This run uses the ASAP7 PDK with modified .lib files. The gates' delay, capacitance and power values were changed, so the results differ from those of the original ASAP7. The other PDK files (.lef, .gds, wire RC) are unchanged.

--- config.mk ---
export PLATFORM = asap7
export DESIGN_NAME = conv_out_framer
export DESIGN_NICKNAME = d
export VERILOG_FILES = /design/src/rtl/conv_out_framer.sv
export SDC_FILE = /design/constraint.sdc
export NUM_CORES = 2
export LEC_CHECK = 0
export BC_NLDM_LIB_FILES = /design/modified/asap7sc7p5t_AO_RVT_FF_nldm_211120.lib /design/modified/asap7sc7p5t_INVBUF_RVT_FF_nldm_220122.lib /design/modified/asap7sc7p5t_OA_RVT_FF_nldm_211120.lib /design/modified/asap7sc7p5t_SIMPLE_RVT_FF_nldm_211120.lib /design/modified/asap7sc7p5t_SEQ_RVT_FF_nldm_220123.lib
export BUFFER_PORTS_ARGS = -buffer_cell BUFx4_ASAP7_75t_R
export CORE_UTILIZATION = 55
export CORNER = BC
export CTS_BUF_LIST = BUFx8_ASAP7_75t_R
export DETAILED_ROUTE_END_ITERATION = 12
export GPL_TIMING_DRIVEN = 0
export MAX_ROUTING_LAYER = M5
export PLACE_DENSITY_LB_ADDON = 0.15
export SLEW_MARGIN = 20
export SYNTH_ARGS = -nofsm -noshare
export SYNTH_HDL_FRONTEND = slang
export SYNTH_SLANG_ARGS = --single-unit
--- constraint.sdc ---
# times in ps, capacitances in fF
create_clock -name clk -period 2080 [get_ports clk]
set_input_delay 104 -clock clk [delete_from_list [all_inputs] [get_ports clk]]
set_output_delay 104 -clock clk [all_outputs]
set_load 5 [all_outputs]
--- src/rtl/conv_out_framer.sv ---
// conv_out_framer: frames a conv-output word stream into one layer.
// Sets the layer size on start, buffers words in a 2-entry skid FIFO and flags
// the last word (mLast). Pulses LayerEnd once the last word has been accepted.
// Optional macro CONV_OUT_RELU_EN: replaces negative int8 lanes with zero on the
// FIFO input path.
module conv_out_framer #(
   parameter int unsigned DATA_WIDTH = 64,
   parameter int unsigned CNT_WIDTH  = 32
) (
   input  logic                  clk,
   input  logic                  reset,
   input  logic                  start,
   input  logic [15:0]           In_Channel,
   input  logic [15:0]           Matrix_Row,
   input  logic [15:0]           Matrix_Col,
   input  logic [DATA_WIDTH-1:0] sData,
   input  logic                  sValid,
   output logic                  sReady,
   output logic [DATA_WIDTH-1:0] mData_payload,
   output logic                  mData_valid,
   input  logic                  mData_ready,
   output logic                  mLast,
   output logic                  LayerEnd
);

   typedef enum logic [1:0] {StIdle, StRun, StDone} state_e;

   state_e                state_q, state_d;
   logic [15:0]           in_ch_q, in_ch_d;
   logic [15:0]           row_q, row_d;
   logic [15:0]           col_q, col_d;
   logic [CNT_WIDTH-1:0]  in_cnt_q, in_cnt_d;
   logic [CNT_WIDTH-1:0]  out_cnt_q, out_cnt_d;
   logic [1:0]            count_q, count_d;
   logic                  rd_ptr_q, rd_ptr_d;
   logic                  wr_ptr_q, wr_ptr_d;
   logic [DATA_WIDTH-1:0] mem_q [2];
   logic [DATA_WIDTH-1:0] mem_d [2];

   logic [CNT_WIDTH-1:0]  total;
   logic [DATA_WIDTH-1:0] push_data;
   logic                  push, pop, fifo_full, start_zero;

   // Layer size from the latched geometry; one word carries 8 channels.
   assign total = CNT_WIDTH'(row_q) * CNT_WIDTH'(col_q) * CNT_WIDTH'(in_ch_q >> 3);
   assign start_zero = ((In_Channel >> 3) == 16'd0) || (Matrix_Row == 16'd0) ||
                       (Matrix_Col == 16'd0);

   assign fifo_full = (count_q == 2'd2);

   // Outputs are forced low while reset is asserted, not only after it.
   assign mData_valid   = !reset && (count_q != 2'd0);
   assign mData_payload = mData_valid ? mem_q[rd_ptr_q] : '0;
   assign mLast         = mData_valid && (out_cnt_q == total - CNT_WIDTH'(1));
   assign LayerEnd      = !reset && (state_q == StDone);
   assign pop           = mData_valid && mData_ready;
   // A full FIFO still takes a word on a cycle it pops (skid behaviour).
   assign sReady        = !reset && (state_q == StRun) && (in_cnt_q < total) &&
                          (!fifo_full || pop);
   assign push          = sValid && sReady;

`ifdef CONV_OUT_RELU_EN
   localparam int unsigned Lanes = DATA_WIDTH / 8;

   // Zero every signed int8 lane that is negative before it enters the FIFO.
   always_comb begin
      push_data = sData;
      for (int unsigned i = 0; i < Lanes; i++) begin
         if (sData[8*i+7]) begin
            push_data[8*i +: 8] = 8'h00;
         end
      end
   end
`else
   assign push_data = sData;
`endif

   // Next-state for the FSM, layer counters and skid FIFO.
   always_comb begin
      state_d   = state_q;
      in_ch_d   = in_ch_q;
      row_d     = row_q;
      col_d     = col_q;
      in_cnt_d  = in_cnt_q;
      out_cnt_d = out_cnt_q;
      count_d   = count_q;
      rd_ptr_d  = rd_ptr_q;
      wr_ptr_d  = wr_ptr_q;
      mem_d     = mem_q;
      unique case (state_q)
         StIdle: begin
            if (start) begin
               in_ch_d   = In_Channel;
               row_d     = Matrix_Row;
               col_d     = Matrix_Col;
               in_cnt_d  = '0;
               out_cnt_d = '0;
               count_d   = 2'd0;
               rd_ptr_d  = 1'b0;
               wr_ptr_d  = 1'b0;
               state_d   = start_zero ? StDone : StRun;
            end
         end
         StRun: begin
            if (pop) begin
               rd_ptr_d  = ~rd_ptr_q;
               out_cnt_d = out_cnt_q + CNT_WIDTH'(1);
               if (mLast) begin
                  state_d = StDone;
               end
            end
            if (push) begin
               mem_d[wr_ptr_q] = push_data;
               wr_ptr_d        = ~wr_ptr_q;
               in_cnt_d        = in_cnt_q + CNT_WIDTH'(1);
            end
            count_d = count_q + {1'b0, push} - {1'b0, pop};
         end
         StDone: state_d = StIdle;
         default: state_d = StIdle;
      endcase
   end

   // State registers with synchronous reset; FIFO storage needs no reset.
   always_ff @(posedge clk) begin
      if (reset) begin
         state_q   <= StIdle;
         in_ch_q   <= '0;
         row_q     <= '0;
         col_q     <= '0;
         in_cnt_q  <= '0;
         out_cnt_q <= '0;
         count_q   <= 2'd0;
         rd_ptr_q  <= 1'b0;
         wr_ptr_q  <= 1'b0;
      end else begin
         state_q   <= state_d;
         in_ch_q   <= in_ch_d;
         row_q     <= row_d;
         col_q     <= col_d;
         in_cnt_q  <= in_cnt_d;
         out_cnt_q <= out_cnt_d;
         count_q   <= count_d;
         rd_ptr_q  <= rd_ptr_d;
         wr_ptr_q  <= wr_ptr_d;
      end
      mem_q <= mem_d;
   end

endmodule

--- asap7_excerpts/config.mk ---
# From asap7/config.mk (excerpt)
# The design's config.mk overrides what is set with ?=.
export DONT_USE_CELLS          = *x1p*_ASAP7* *xp*_ASAP7*
export DONT_USE_CELLS          += SDF* ICG*
export IO_PLACER_H             ?= M4
export IO_PLACER_V             ?= M5
export MIN_ROUTING_LAYER       ?= M2
export MIN_CLK_ROUTING_LAYER   ?= M4
export MAX_ROUTING_LAYER       ?= M7
--- asap7_excerpts/tech.lef ---
# From asap7/lef/asap7_tech_1x_201209.lef (excerpt)
LAYER M1
  TYPE ROUTING ;
  DIRECTION VERTICAL ;
  PITCH 0.036 ;
  WIDTH 0.018 ;
END M1
LAYER M2
  TYPE ROUTING ;
  DIRECTION HORIZONTAL ;
  WIDTH 0.018 ;
  PITCH 0.045 0.036 ;
END M2
LAYER M3
  TYPE ROUTING ;
  DIRECTION VERTICAL ;
  PITCH 0.036 ;
  WIDTH 0.018 ;
END M3
LAYER M4
  TYPE ROUTING ;
  DIRECTION HORIZONTAL ;
  PITCH 0.048 ;
  WIDTH 0.024 ;
END M4
LAYER M5
  TYPE ROUTING ;
  DIRECTION VERTICAL ;
  PITCH 0.048 ;
  WIDTH 0.024 ;
END M5
LAYER M6
  TYPE ROUTING ;
  DIRECTION HORIZONTAL ;
  PITCH 0.064 ;
  WIDTH 0.032 ;
END M6
LAYER M7
  TYPE ROUTING ;
  DIRECTION VERTICAL ;
  PITCH 0.064 ;
  WIDTH 0.032 ;
  TYPE ROUTING ;
  DIRECTION VERTICAL ;
END M7
# From asap7/lef/asap7sc7p5t_28_R_1x_220121a.lef (excerpt)
SITE asap7sc7p5t
  CLASS CORE ;
  SIZE 0.054 BY 0.270 ;
END asap7sc7p5t
--- asap7_excerpts/setRC.tcl ---
# From asap7/setRC.tcl (excerpt)
# Resistance in kohm and capacitance in fF, per um of wire. Final timing uses extracted values instead.
set_layer_rc -layer M2 -resistance 4.62311E-02 -capacitance 1.84542E-01
set_layer_rc -layer M3 -resistance 3.63251E-02 -capacitance 1.53955E-01
set_layer_rc -layer M4 -resistance 2.03083E-02 -capacitance 1.89434E-01
set_layer_rc -layer M5 -resistance 1.93005E-02 -capacitance 1.71593E-01
set_layer_rc -layer M6 -resistance 1.18619E-02 -capacitance 1.76146E-01
set_layer_rc -layer M7 -resistance 1.25311E-02 -capacitance 1.47030E-01
set_wire_rc -signal -resistance 3.23151E-02 -capacitance 1.73323E-01
set_wire_rc -clock -resistance 5.13971E-02 -capacitance 1.44549E-01
--- asap7_excerpts/modified/cells.lib ---
/* modified .lib (not the original values) */
/* Excerpt of the modified library that the flow read. It holds, for a selection of cell families,
   the type with the most total area after synthesis. Some cells of the worst setup path after
   synthesis are included. Delay tables are given for some arcs of that path, cut to the rows and
   columns near its slews and loads. Where several tables fit an arc's edges, the slowest sets its
   delay; tables that set no delay on this path are left out. Further tables are examples, with
   their first few index points only. Units and nominal conditions, the same in each file, are given
   once. Everything else is left out. */
/* /design/modified/asap7sc7p5t_AO_RVT_FF_nldm_211120.lib (modified) */
library (asap7sc7p5t_AO_RVT_FF_nldm_211120) {
  delay_model : table_lookup;
  capacitive_load_unit (1,ff);
  leakage_power_unit : "1pW";
  time_unit : "1ps";
  voltage_unit : "1V";
  nom_voltage : 0.77;
  lu_table_template (delay_template_7x7_x1) {
    variable_1 : input_net_transition;
    variable_2 : total_output_net_capacitance;
  }
  cell (AO21x1_ASAP7_75t_R) {
    area : 0.08748;
    leakage_power () {
      value : 103.339;
    }
    pin (Y) {
      direction : output;
      function : "(A1 * A2) + (B)";
      timing () {
        related_pin : "B";
        timing_sense : positive_unate;
        timing_type : combinational;
        when : "(!A1 * A2)";
        cell_fall (delay_template_7x7_x1) {
          index_1 ("5, 10, 20");
          index_2 ("0.72, 1.44, 2.88");
          values ( \
            "23.9774, 27.4702, 33.5381", \
            "25.7611, 29.2566, 35.3066", \
            "29.1029, 32.6331, 38.7195" \
          );
        }
      }
    }
    pin (A1) {
      direction : input;
      capacitance : 0.533207;
      rise_capacitance : 0.533207;
      fall_capacitance : 0.525973;
    }
    pin (A2) {
      direction : input;
      capacitance : 0.545389;
      rise_capacitance : 0.545389;
      fall_capacitance : 0.545241;
    }
    pin (B) {
      direction : input;
      capacitance : 0.545638;
      rise_capacitance : 0.539063;
      fall_capacitance : 0.545638;
    }
  }
}
/* /design/modified/asap7sc7p5t_INVBUF_RVT_FF_nldm_220122.lib (modified) */
library (asap7sc7p5t_INVBUF_RVT_FF_nldm_211120) {
  lu_table_template (delay_template_7x7_x1) {
    variable_1 : input_net_transition;
    variable_2 : total_output_net_capacitance;
  }
  cell (BUFx12f_ASAP7_75t_R) {
    area : 0.26244;
    pin (Y) {
      direction : output;
      function : "A";
      timing () {
        related_pin : "A";
        timing_sense : positive_unate;
        timing_type : combinational;
        cell_fall (delay_template_7x7_x1) {
          index_1 ("10, 20");
          index_2 ("5.76, 11.52, 23.04");
          values ( \
            "23.4146, 26.3691, 31.3321", \
            "28.5013, 31.4786, 36.471" \
          );
        }
      }
    }
    pin (A) {
      direction : input;
      capacitance : 2.0814;
      rise_capacitance : 2.0814;
      fall_capacitance : 2.07753;
    }
  }
  cell (BUFx2_ASAP7_75t_R) {
    area : 0.0729;
    leakage_power () {
      value : 113.072;
    }
    pin (Y) {
      direction : output;
      function : "A";
    }
    pin (A) {
      direction : input;
      capacitance : 0.461634;
      rise_capacitance : 0.461634;
      fall_capacitance : 0.461365;
    }
  }
  cell (INVx1_ASAP7_75t_R) {
    area : 0.04374;
    leakage_power () {
      value : 41.0964;
    }
    pin (Y) {
      direction : output;
      function : "!A";
      timing () {
        related_pin : "A";
        timing_sense : negative_unate;
        timing_type : combinational;
        cell_rise (delay_template_7x7_x1) {
          index_1 ("20, 40");
          index_2 ("0.72, 1.44, 2.88");
          values ( \
            "11.9871, 15.9453, 22.1825", \
            "15.984, 21.233, 29.5882" \
          );
        }
      }
    }
    pin (A) {
      direction : input;
      capacitance : 0.594833;
      rise_capacitance : 0.5948;
      fall_capacitance : 0.594833;
    }
  }
}
/* /design/modified/asap7sc7p5t_OA_RVT_FF_nldm_211120.lib (modified) */
library (asap7sc7p5t_OA_RVT_FF_nldm_211120) {
  lu_table_template (delay_template_7x7_x1) {
    variable_1 : input_net_transition;
    variable_2 : total_output_net_capacitance;
  }
  cell (OA211x2_ASAP7_75t_R) {
    area : 0.11664;
    leakage_power () {
      value : 134.041;
    }
    pin (Y) {
      direction : output;
      function : "(A1 * B * C) + (A2 * B * C)";
      timing () {
        related_pin : "B";
        timing_sense : positive_unate;
        timing_type : combinational;
        when : "(A1 * A2 * C)";
        cell_fall (delay_template_7x7_x1) {
          index_1 ("5, 10, 20");
          index_2 ("1.44, 2.88, 5.76");
          values ( \
            "35.0321, 38.9762, 45.2414", \
            "37.2017, 41.1412, 47.4208", \
            "41.4866, 45.4318, 51.7138" \
          );
        }
      }
    }
    pin (A1) {
      direction : input;
      capacitance : 0.449168;
      rise_capacitance : 0.44541;
      fall_capacitance : 0.449168;
    }
    pin (A2) {
      direction : input;
      capacitance : 0.473448;
      rise_capacitance : 0.473156;
      fall_capacitance : 0.473448;
    }
    pin (B) {
      direction : input;
      capacitance : 0.362724;
      rise_capacitance : 0.362724;
      fall_capacitance : 0.357142;
    }
    pin (C) {
      direction : input;
      capacitance : 0.371227;
      rise_capacitance : 0.371227;
      fall_capacitance : 0.364488;
    }
  }
}
/* /design/modified/asap7sc7p5t_SIMPLE_RVT_FF_nldm_211120.lib (modified) */
library (asap7sc7p5t_SIMPLE_RVT_FF_nldm_250407) {
  lu_table_template (delay_template_7x7) {
    variable_1 : input_net_transition;
    variable_2 : total_output_net_capacitance;
  }
  power_lut_template (power_template_7x7) {
    variable_1 : input_transition_time;
    variable_2 : total_output_net_capacitance;
  }
  cell (AND3x1_ASAP7_75t_R) {
    area : 0.08748;
    cell_leakage_power : 85.7615;
    leakage_power () {
      value : 85.7615;
    }
    pin (Y) {
      direction : output;
      function : "(A * B * C)";
    }
    pin (A) {
      direction : input;
      capacitance : 0.601056;
      rise_capacitance : 0.600228;
      fall_capacitance : 0.601056;
    }
    pin (B) {
      direction : input;
      capacitance : 0.563451;
      rise_capacitance : 0.563451;
      fall_capacitance : 0.553174;
    }
    pin (C) {
      direction : input;
      capacitance : 0.593784;
      rise_capacitance : 0.593784;
      fall_capacitance : 0.5828;
    }
  }
  cell (AND4x2_ASAP7_75t_R) {
    area : 0.11664;
    pin (Y) {
      direction : output;
      function : "(A * B * C * D)";
      timing () {
        related_pin : "B";
        timing_sense : positive_unate;
        timing_type : combinational;
        cell_fall (delay_template_7x7) {
          index_1 ("40, 80, 160");
          index_2 ("1.44, 2.88, 5.76");
          values ( \
            "23.7048, 26.1398, 30.2411", \
            "30.102, 32.7315, 37.0174", \
            "38.4358, 41.3833, 46.003" \
          );
        }
      }
    }
    pin (A) {
      direction : input;
      capacitance : 0.6043;
      rise_capacitance : 0.603307;
      fall_capacitance : 0.6043;
    }
    pin (B) {
      direction : input;
      capacitance : 0.564551;
      rise_capacitance : 0.564551;
      fall_capacitance : 0.554499;
    }
    pin (C) {
      direction : input;
      capacitance : 0.562458;
      rise_capacitance : 0.562458;
      fall_capacitance : 0.55208;
    }
    pin (D) {
      direction : input;
      capacitance : 0.57877;
      rise_capacitance : 0.57877;
      fall_capacitance : 0.567521;
    }
  }
  cell (FAx1_ASAP7_75t_R) {
    area : 0.20412;
    cell_leakage_power : 359.212;
    leakage_power () {
      value : 359.212;
    }
    pin (CON) {
      direction : output;
      function : "(!A * !B) + (!A * !CI) + (!B * !CI)";
      timing () {
        related_pin : "B";
        timing_sense : negative_unate;
        timing_type : combinational;
        when : "(!A * CI)";
        cell_rise (delay_template_7x7) {
          index_1 ("20, 40");
          index_2 ("0.72, 1.44, 2.88");
          values ( \
            "23.1179, 27.788, 36.8962", \
            "29.3953, 34.914, 44.3894" \
          );
        }
      }
      internal_power () {
        related_pin : "CI";
        rise_power (power_template_7x7) {
          index_1 ("5, 10");
          index_2 ("0.72, 1.44, 2.88");
          values ( \
            "0.716021, 0.720952, 0.724585", \
            "0.705484, 0.713217, 0.719896" \
          );
        }
      }
    }
    pin (SN) {
      direction : output;
      function : "(A * B * !CI) + (A * !B * CI) + (!A * B * CI) + (!A * !B * !CI)";
    }
    pin (A) {
      direction : input;
      capacitance : 1.51203;
      rise_capacitance : 1.51203;
      fall_capacitance : 1.51064;
    }
    pin (B) {
      direction : input;
      capacitance : 1.65907;
      rise_capacitance : 1.65665;
      fall_capacitance : 1.65907;
    }
    pin (CI) {
      direction : input;
      capacitance : 1.22195;
      rise_capacitance : 1.22029;
      fall_capacitance : 1.22195;
    }
  }
  cell (NAND2x1_ASAP7_75t_R) {
    area : 0.08748;
    cell_leakage_power : 95.6599;
    leakage_power () {
      value : 95.6599;
    }
    pin (Y) {
      direction : output;
      function : "(!A) + (!B)";
      timing () {
        related_pin : "A";
        timing_sense : negative_unate;
        timing_type : combinational;
        cell_rise (delay_template_7x7) {
          index_1 ("5, 10, 20");
          index_2 ("0.72, 1.44, 2.88");
          values ( \
            "7.67739, 9.65963, 13.5128", \
            "9.30004, 11.2941, 15.1735", \
            "12.1714, 14.544, 18.5764" \
          );
        }
      }
    }
    pin (A) {
      direction : input;
      capacitance : 0.809235;
      rise_capacitance : 0.809235;
      fall_capacitance : 0.783983;
    }
    pin (B) {
      direction : input;
      capacitance : 0.810412;
      rise_capacitance : 0.809205;
      fall_capacitance : 0.810412;
    }
  }
  cell (NOR2x1_ASAP7_75t_R) {
    area : 0.08748;
    cell_leakage_power : 71.103;
    leakage_power () {
      value : 71.103;
    }
    pin (Y) {
      direction : output;
      function : "(!A * !B)";
      timing () {
        related_pin : "A";
        timing_sense : negative_unate;
        timing_type : combinational;
        cell_fall (delay_template_7x7) {
          index_1 ("40, 80");
          index_2 ("1.44, 2.88");
          values ( \
            "26.3136, 34.0807", \
            "34.2011, 44.4558" \
          );
        }
      }
      internal_power () {
        related_pin : "B";
        rise_power (power_template_7x7) {
          index_1 ("5, 10");
          index_2 ("0.72, 1.44, 2.88");
          values ( \
            "0.606088, 0.620095, 0.63136", \
            "0.590515, 0.602131, 0.617439" \
          );
        }
      }
    }
    pin (A) {
      direction : input;
      capacitance : 0.882446;
      rise_capacitance : 0.852728;
      fall_capacitance : 0.882446;
    }
    pin (B) {
      direction : input;
      capacitance : 0.894394;
      rise_capacitance : 0.894394;
      fall_capacitance : 0.892806;
    }
  }
  cell (OR2x2_ASAP7_75t_R) {
    area : 0.08748;
    cell_leakage_power : 215.734;
    leakage_power () {
      value : 215.734;
    }
    pin (Y) {
      direction : output;
      function : "(A) + (B)";
    }
    pin (A) {
      direction : input;
      capacitance : 0.401883;
      rise_capacitance : 0.393058;
      fall_capacitance : 0.401883;
    }
    pin (B) {
      direction : input;
      capacitance : 0.400429;
      rise_capacitance : 0.400429;
      fall_capacitance : 0.40003;
    }
  }
  cell (OR5x1_ASAP7_75t_R) {
    area : 0.11664;
    pin (Y) {
      direction : output;
      function : "(A) + (B) + (C) + (D) + (E)";
      timing () {
        related_pin : "D";
        timing_sense : positive_unate;
        timing_type : combinational;
        cell_fall (delay_template_7x7) {
          index_1 ("10, 20, 40");
          index_2 ("0.72, 1.44");
          values ( \
            "39.6165, 43.5555", \
            "41.6666, 45.6055", \
            "45.1262, 49.1009" \
          );
        }
      }
    }
    pin (A) {
      direction : input;
      capacitance : 0.397138;
      rise_capacitance : 0.397138;
      fall_capacitance : 0.395805;
    }
    pin (B) {
      direction : input;
      capacitance : 0.365735;
      rise_capacitance : 0.357759;
      fall_capacitance : 0.365735;
    }
    pin (C) {
      direction : input;
      capacitance : 0.364332;
      rise_capacitance : 0.355969;
      fall_capacitance : 0.364332;
    }
    pin (D) {
      direction : input;
      capacitance : 0.364616;
      rise_capacitance : 0.355604;
      fall_capacitance : 0.364616;
    }
    pin (E) {
      direction : input;
      capacitance : 0.393154;
      rise_capacitance : 0.383568;
      fall_capacitance : 0.393154;
    }
  }
  cell (XNOR2x2_ASAP7_75t_R) {
    area : 0.16038;
    cell_leakage_power : 299.468;
    leakage_power () {
      value : 299.468;
    }
    pin (Y) {
      direction : output;
      function : "(A * B) + (!A * !B)";
      timing () {
        related_pin : "A";
        timing_sense : non_unate;
        timing_type : combinational;
        cell_rise (delay_template_7x7) {
          index_1 ("5, 10");
          index_2 ("1.44, 2.88, 5.76");
          values ( \
            "25.5044, 28.2933, 33.3004", \
            "26.9256, 29.7211, 34.7231" \
          );
        }
      }
    }
    pin (A) {
      direction : input;
      capacitance : 0.876614;
      rise_capacitance : 0.871422;
      fall_capacitance : 0.876614;
    }
    pin (B) {
      direction : input;
      capacitance : 0.821615;
      rise_capacitance : 0.821615;
      fall_capacitance : 0.743756;
    }
  }
}
/* /design/modified/asap7sc7p5t_SEQ_RVT_FF_nldm_220123.lib (modified) */
library (asap7sc7p5t_SEQ_RVT_FF_nldm_220123) {
  lu_table_template (delay_template_7x7) {
    variable_1 : input_net_transition;
    variable_2 : total_output_net_capacitance;
  }
  power_lut_template (passive_power_template_7x1) {
    variable_1 : input_transition_time;
  }
  cell (DFFHQNx1_ASAP7_75t_R) {
    area : 0.2916;
    leakage_power () {
      value : 334.55;
    }
    pin (QN) {
      direction : output;
      function : "IQN";
      timing () {
        related_pin : "CLK";
        timing_sense : non_unate;
        timing_type : rising_edge;
        cell_rise (delay_template_7x7) {
          index_1 ("5, 10");
          index_2 ("0.72, 1.44");
          values ( \
            "36.4553, 40.0531", \
            "38.154, 41.7088" \
          );
        }
      }
    }
    pin (CLK) {
      direction : input;
      capacitance : 0.370627;
      rise_capacitance : 0.367389;
      fall_capacitance : 0.370627;
      internal_power () {
        when : "(!D * !QN)";
        fall_power (passive_power_template_7x1) {
          index_1 ("5, 10, 20");
          values ( \
            "0.854027, 0.847134, 0.840998" \
          );
        }
      }
    }
    pin (D) {
      direction : input;
      capacitance : 0.441158;
      rise_capacitance : 0.441158;
      fall_capacitance : 0.439672;
    }
    ff (IQN,IQNN) {
      clocked_on : "CLK";
      next_state : "!D";
    }
  }
}
The following results are with the modified .lib, not the original.
Yosys cells after proc, flatten, opt, wreduce, memory -nomap -nowiden
Cells that the tools add are included.

Bits in registers: 246. Bits in latches: 0. Memory bits (writable): 0. ROM bits: 0. Bits of input ports: 117. Output and inout port bits: 68. Word-level logic and storage cells: 84. Memories: 0.

$add $sub $neg: 5. Multiply operators: 2. Div/mod/pow operators: 0. $lt $le $gt $ge: 4. Equal/unequal tests: 8. Shift-type cells: 0. Muxes and demuxes: 24. Bitwise operators: 4. Reductions and logical operators: 26.

Operators by type and width (number): two-way mux 64 bit (5); bitwise mux 128 bit (1); one-hot mux 32 bit (2 select lines) (2); two-way mux 32 bit (3); adder 32 x 1 -> 32 bit, second input constant (2); demux 64 bit (select 1 bit) (1); logical NOT 16 bit (3); == test 32 bit (1); less-than comparator 32 bit (1); multiplier 16 x 16 -> 32 bit (1); multiplier 32 x 13 -> 32 bit (1); subtractor 32 x 1 -> 32 bit, second input constant (1); two-way mux 2 bit (5); logical AND 1 bit (9); AND reduction 3 bit (3); inequality test 2 bit, second input constant (4); one-hot mux 2 bit (2 select lines) (2); AND reduction 2 bit (3); == test 2 bit, second input constant (2); >= comparator 2 bit, second input constant (2); NOT 1 -> 2 bit (2); one-hot mux 1 bit (2 select lines) (2); nonzero test 2 bit (2); logical OR 1 bit (3); 8 further kinds (12).

Logic depth before layout (Yosys ltp)
Depth after elaboration: 9. Depth in mapped cells: 54. Gate-level depth less buffers: 48.

Least setup slack after synthesis
OpenSTA, ideal clock, no wires.

Kind: register -> register. From: register col_q[1]. To: register in_cnt_q[11]. Library setup time: 8.2 ps. Data arrival time: 1696.5 ps. Required time: 2071.8 ps. Slack: 375.3 ps. Stages on the path, launching flop included: 54. Path buffers: 8. Period minus slack after synthesis: 1704.7 ps. Path through: DFFHQNx1 -> BUFx2 -> BUFx2 -> BUFx2 -> NOR2x1 -> FAx1 -> INVx1 -> FAx1 -> INVx1 -> FAx1 -> INVx1 -> FAx1 -> INVx1 -> FAx1 -> INVx1 -> FAx1 -> BUFx2 -> AOI22x1 -> [... 18 more ...] -> OA211x2 -> OA21x2 -> AO21x1 -> XOR2x2 -> OR2x2 -> INVx1 -> AO221x1 -> AO21x1 -> OA211x2 -> OR5x1 -> OA211x2 -> AOI211x1 -> OAI21x1 -> AND4x2 -> BUFx12f -> AO21x1 -> OA211x2 -> BUFx6f.

Cells in the longest elaborated chain, start to end: 8.

RTL lines: start, declared (RTL line 31) `logic [15:0] col_q, col_d;`; start signal, assigned (RTL line 140) `col_q <= col_d;`; multiplier 16 x 16 -> 32 bit (RTL line 45) `assign total = CNT_WIDTH'(row_q) * CNT_WIDTH'(col_q) * CNT_WIDTH'(in_ch_q >> 3);`; multiplier 32 x 13 -> 32 bit (RTL line 45); less-than comparator 32 bit (RTL line 58) `assign sReady = !reset && (state_q == StRun) && (in_cnt_q < total) &&`; logical AND 1 bit (2 in a row) (RTL line 58); logical AND 1 bit (RTL line 60) `assign push = sValid && sReady;`; inequality test 2 bit (no line); AND reduction 3 bit (no line); end signal, assigned (RTL line 141) `in_cnt_q <= in_cnt_d;`; end, declared (RTL line 32) `logic [CNT_WIDTH-1:0] in_cnt_q, in_cnt_d;`.

No other way between the ends. A chain may end at the register's enable or synchronous reset.

Final worst setup path
From: register col_q[1]. To: output port sReady.

Cells in the longest elaborated chain, start to end: 5.

RTL lines: multiplier 16 x 16 -> 32 bit (RTL line 45); multiplier 32 x 13 -> 32 bit (RTL line 45); less-than comparator 32 bit (RTL line 58); logical AND 1 bit (2 in a row) (RTL line 58); end, declared (RTL line 18) `output logic sReady,`.

No other way between the ends.

Use of the excerpt's cells after synthesis
Cells by type: FAx1 (number 437, area of all instances 89.200 um^2); DFFHQNx1 (number 243, area of all instances 70.859 um^2); NOR2x1 (number 567, area of all instances 49.601 um^2); INVx1 (number 831, area of all instances 36.348 um^2); XNOR2x2 (number 185, area of all instances 29.670 um^2); BUFx2 (number 396, area of all instances 28.868 um^2); AO21x1 (number 210, area of all instances 18.371 um^2); OA211x2 (number 146, area of all instances 17.029 um^2); NAND2x1 (number 183, area of all instances 16.009 um^2); OR2x2 (number 174, area of all instances 15.222 um^2); AND3x1 (number 153, area of all instances 13.384 um^2); OR5x1 (number 16, area of all instances 1.866 um^2); BUFx12f (number 1, area of all instances 0.262 um^2); AND4x2 (number 1, area of all instances 0.117 um^2); types not in the excerpt (33) (number 666, area of all instances 82.377 um^2); all cells (number 4209, area of all instances 469.184 um^2).

Slew, load and delay along the worst setup path after synthesis
OpenSTA, ideal clock, no wires.

Kind: register -> register. Launch clock arrival: 0.0 ps.

Arcs: DFFHQNx1 (pins CLK to QN, edge in and out rise to rise, input slew 0.0 ps, fanout 1, load 0.46 fF, cell delay 33.5 ps); BUFx2 (pins A to Y, edge in and out rise to rise, input slew 11.8 ps, fanout 6, load 3.80 fF, cell delay 31.2 ps); BUFx2 (pins A to Y, edge in and out rise to rise, input slew 24.3 ps, fanout 10, load 6.82 fF, cell delay 43.5 ps); BUFx2 (pins A to Y, edge in and out rise to rise, input slew 39.5 ps, fanout 10, load 8.57 fF, cell delay 52.4 ps); NOR2x1 (pins A to Y, edge in and out rise to fall, input slew 48.6 ps, fanout 1, load 1.66 fF, cell delay 29.3 ps); FAx1 (pins B to CON, edge in and out fall to rise, input slew 33.0 ps, fanout 1, load 0.59 fF, cell delay 26.3 ps); FAx1 (pins CON to SN, edge in and out rise to fall, input slew 34.3 ps, fanout 1, load 0.59 fF, cell delay 14.9 ps); INVx1 (pins A to Y, edge in and out fall to rise, input slew 26.6 ps, fanout 1, load 1.22 fF, cell delay 16.3 ps); FAx1 (pins CI to SN, edge in and out rise to fall, input slew 19.6 ps, fanout 1, load 0.59 fF, cell delay 34.6 ps); INVx1 (pins A to Y, edge in and out fall to rise, input slew 24.1 ps, fanout 1, load 1.51 fF, cell delay 17.4 ps); FAx1 (pins A to SN, edge in and out rise to fall, input slew 21.1 ps, fanout 1, load 0.59 fF, cell delay 35.0 ps); INVx1 (pins A to Y, edge in and out fall to rise, input slew 24.0 ps, fanout 1, load 1.66 fF, cell delay 18.0 ps); [... 35 more ...]; AO221x1 (pins C to Y, edge in and out fall to fall, input slew 7.2 ps, fanout 2, load 0.97 fF, cell delay 35.8 ps); AO21x1 (pins B to Y, edge in and out fall to fall, input slew 16.5 ps, fanout 1, load 0.36 fF, cell delay 26.1 ps); OA211x2 (pins B to Y, edge in and out fall to fall, input slew 9.0 ps, fanout 1, load 0.36 fF, cell delay 33.8 ps); OR5x1 (pins D to Y, edge in and out fall to fall, input slew 11.7 ps, fanout 1, load 0.36 fF, cell delay 38.0 ps); OA211x2 (pins B to Y, edge in and out fall to fall, input slew 11.6 ps, fanout 1, load 0.91 fF, cell delay 36.4 ps); AOI211x1 (pins C to Y, edge in and out fall to rise, input slew 13.6 ps, fanout 5, load 4.68 fF, cell delay 41.9 ps); OAI21x1 (pins A1 to Y, edge in and out rise to fall, input slew 74.8 ps, fanout 9, load 5.37 fF, cell delay 35.1 ps); AND4x2 (pins B to Y, edge in and out fall to fall, input slew 49.6 ps, fanout 3, load 4.05 fF, cell delay 29.4 ps); BUFx12f (pins A to Y, edge in and out fall to fall, input slew 14.9 ps, fanout 10, load 7.34 fF, cell delay 26.7 ps); AO21x1 (pins A2 to Y, edge in and out fall to fall, input slew 12.6 ps, fanout 1, load 0.36 fF, cell delay 23.2 ps); OA211x2 (pins B to Y, edge in and out fall to fall, input slew 9.9 ps, fanout 1, load 1.06 fF, cell delay 36.1 ps); BUFx6f (pins A to Y, edge in and out fall to fall, input slew 14.3 ps, fanout 1, load 0.44 fF, cell delay 22.5 ps).

Data arrival time: 1696.5 ps. Required time: 2071.8 ps. Slack: 375.3 ps.

The following results are with the modified .lib, not the original.
==> impl_metrics.toml <==
[cts]
worst_skew_pair_latency_ps = 113
clock_sink_count = 243
cts_tree = "built"
clock-root-buffer = "BUFx8"
cts_htree_levels = 1
worst_setup_hold_path_clk_slew_ps = 19
clk_path_buf_depth = 3
cts.repair.resized = 0
cts_inserted_buffers = 28
number_of_buffers_inserted_for_hold_repair_after_clock_tree_synthesis = 0

[cells_and_area]
num-fill-cells = 4882
final_layout_size_suffix_gt1_share_pct = 34.2
layout-area-overhead-vs-synth_pct = 7.12
post-route-util_pct = 59.7
final-instance-count-excl-fill = 4708
finalNetCount = 4975
n_antenna_cell = 0

[timing]
finalCriticalPeriod_ps = 1982
grt_setup_unrepaired = "false"
fmax_mhz = 504
finalSetupViolations = 0
max_transition_margin_pct = 60.5
layout_worst_path_cycle_share_pct = 95.3
timing_worst_slew_pin_value_ps = 126
clock_skew_ps = 7.39
timing_max_transition_violations_final = 0
finalWorstSetupSlack_ps = 97.8
hold_viol_final = 0
finalSetupTns_ps = 0

[logic_synthesis]
seq_area_frac_synth_pct = 15.1
yosys.cell_types.count = 47
ys_seq_elements = 243
synth-main-ff-cell = "DFFHQNx1"
synth_top_area_cell = "FAx1"
yosysWarnings = 1
synthTopCellsByArea = "FAx1 19%, DFFHQNx1 15%, NOR2x1 11%, INVx1 7.7%, XNOR2x2 6.3%"
mappedNetlistArea_um2 = 469
synthDominantCellAreaShare_pct = 19.0
synth_commonest_cells = "831 x INVx1, 567 x NOR2x1, 437 x FAx1"
synthesis.area_per_instance_um2 = 0.111
async_flop_share_pct = 0
synthCells = 4209
syn-num-nets = 4763
yosysMostFrequentCell = "INVx1"

[floorplan]
rows = 107
core_um2 = 842
fp.dieArea_um2 = 974
die_height_um = 31.2
top_level_ports = 185
initial_core_util_pct = 55.7
chipWidth_um = 31.2

[global_routing]
groute.usage.overall_pct = 16.9
vias_in_the_first_global_route = 30600
global_route_wire_length_before_repair_mm = 16.3
grt_max_degree = 16
overflow = 0

[pwr]
switching_share_pct = 39.1
power.total_uw = 2750
power.density_nw_per_um2 = 5480
p_seq_share_pct = 11.9
netSwitchingPower_uw = 1080
clock_network_fraction_of_total_power_pct = 6.6
total_leakage_power_uw = 0.664
power.share.combinational_pct = 81.5
power_report.internal_total_uw = 1680
vdd_drop_max_v = 0.00342

[setup_path]
ff2ff_setup_slack_ps = 172
r2r_cells = 53
timing.rr.start = "col_q[1]"
worst_path_largest_cell_delay_ps = 63
worst_r2r_endpoint = "in_cnt_q[11]"
path_class = "reg -> out"
critPathCaptureType = "primary output"
worstPathMaxFanout = 10
critical-path-top-cell-by-count = "FAx1"
crit_buf_inv = 17
cp_top_family = "buffers and inverters"
worstSetupStartpointType = "register"
critical_path_at_ps = 1878
cp_slowest_cell = "FAx1"
cp.required_ps = 1976
startpoint = "col_q[1]"

[detailed_routing]
vias = 33200
finalWirelength_mm = 10.4
detail_route.wl_per_cell_um = 2.21
drt_first_iter_violations = 833
first_pass_iters = 4
via_per_inst = 7.06
route.detailed.drc = 0
ant_nets = 0

[worst_hold_path]
holdPathEnd = "out_cnt_q[20]"
worst_min_path_class = "in -> reg"
worst_hold_startpoint = "reset"
holdPathStages = 2

[run]
max_cap_violations = 0

[place]
portBuffers = 180
dp.final_hpwl_mm = 8.66
preCtsSetupSlack_ps = 165
placedCellCount = 4657
gp_congestion = 0.679

[status]
outcome = "completed"
-- registers in the layout, indices dropped and copies added, names as in the netlist --
signal,count
col_q,16
in_ch_q,13
count_q,2
rd_ptr_q,1
state_q,2
out_cnt_q,32
row_q,16
mem_q,128
wr_ptr_q,1
in_cnt_q,32
-- metrics by stage --
step / hold WS [ps] / cell area (um2)
after floorplan: 48.8 / 469
after global placement: 51.7 / 495
after detailed placement: 51.7 / 495
after CTS: 17.5 / 502
after global routing: 17.7 / 503
final: 22.3 / 503
-- final cells by class --
type / count / area [um2] / area share (%)
buffer: 428 / 32.5 / 6.48
clock buffer: 34 / 5.95 / 1.18
timing repair buffer: 182 / 18.5 / 3.69
clock inverter: 15 / 1.09 / 0.218
tap: 268 / 7.81 / 1.55
sequential: 243 / 70.9 / 14.1
inverter: 832 / 36.4 / 7.24
multi-input combinational: 2706 / 329 / 65.5
-- cell families after synthesis --
family	Yosys count	share of synthesized area, %
xor+xnor	298	10.2
simple gates	1356	25.9
flops	243	15.1
fa+ha+maj	492	20.6
buf+inv	1260	14.7
compound gates	560	13.6
-- placed cells by master, fill, tap and decap left out, types with 55 or more instances in the layout --
cell type | synthesis | final
NAND2x1 | 183 | 183
DFFHQNx1 | 243 | 243
OR3x1 | 88 | 88
XOR2x2 | 112 | 112
INVx1 | 831 | 836
AO21x1 | 210 | 210
AND2x2 | 95 | 95
OR2x2 | 174 | 174
AND3x1 | 153 | 153
BUFx4 | 0 | 180
MAJx2 | 55 | 55
NOR2x1 | 567 | 567
FAx1 | 437 | 437
BUFx2 | 396 | 396
XNOR2x2 | 185 | 185
OA211x2 | 146 | 146
-- how the worst max path moves through the flow --
stage	to	slack [ps]	cells past startpoint
floorplan	in_cnt_q[11]	375	53
global placement	in_cnt_q[11]	172	53
detailed placement	in_cnt_q[11]	165	53
CTS	sReady	72	49
global route	sReady	11	50
finish	sReady	98	50
-- layer usage --
metal / routed length, um / vias up / global-route usage [%]
M2: 3690 / 18900 / 30.3
M4: 1100 / 181 / 2.52
M1: - / 12300 / -
M3: 5410 / 1933 / 28.3
M5: 190 / 0 / 1.41
M6: 0 / 0 / -
M7: 0 / - / -
-- power groups by stage --
stage | registers [uW] | clock network [uW] | logic [uW]
final | 327 | 183 | 2240
after global routing | 329 | 190 | 2340
after CTS | 327 | 184 | 2230
after detailed placement | 336 | 0 | 2230
after global placement | 335 | 0 | 2220
after floorplan | 333 | 0 | 1980
-- what timing repair did --
item / 4_1_cts / 5_1_grt
hold endpoints to repair: 0 / 0
setup buffers: 0 / 2
setup endpoints to repair: 0 / 1
No activity file was read; power rests on OpenSTA's default activity.
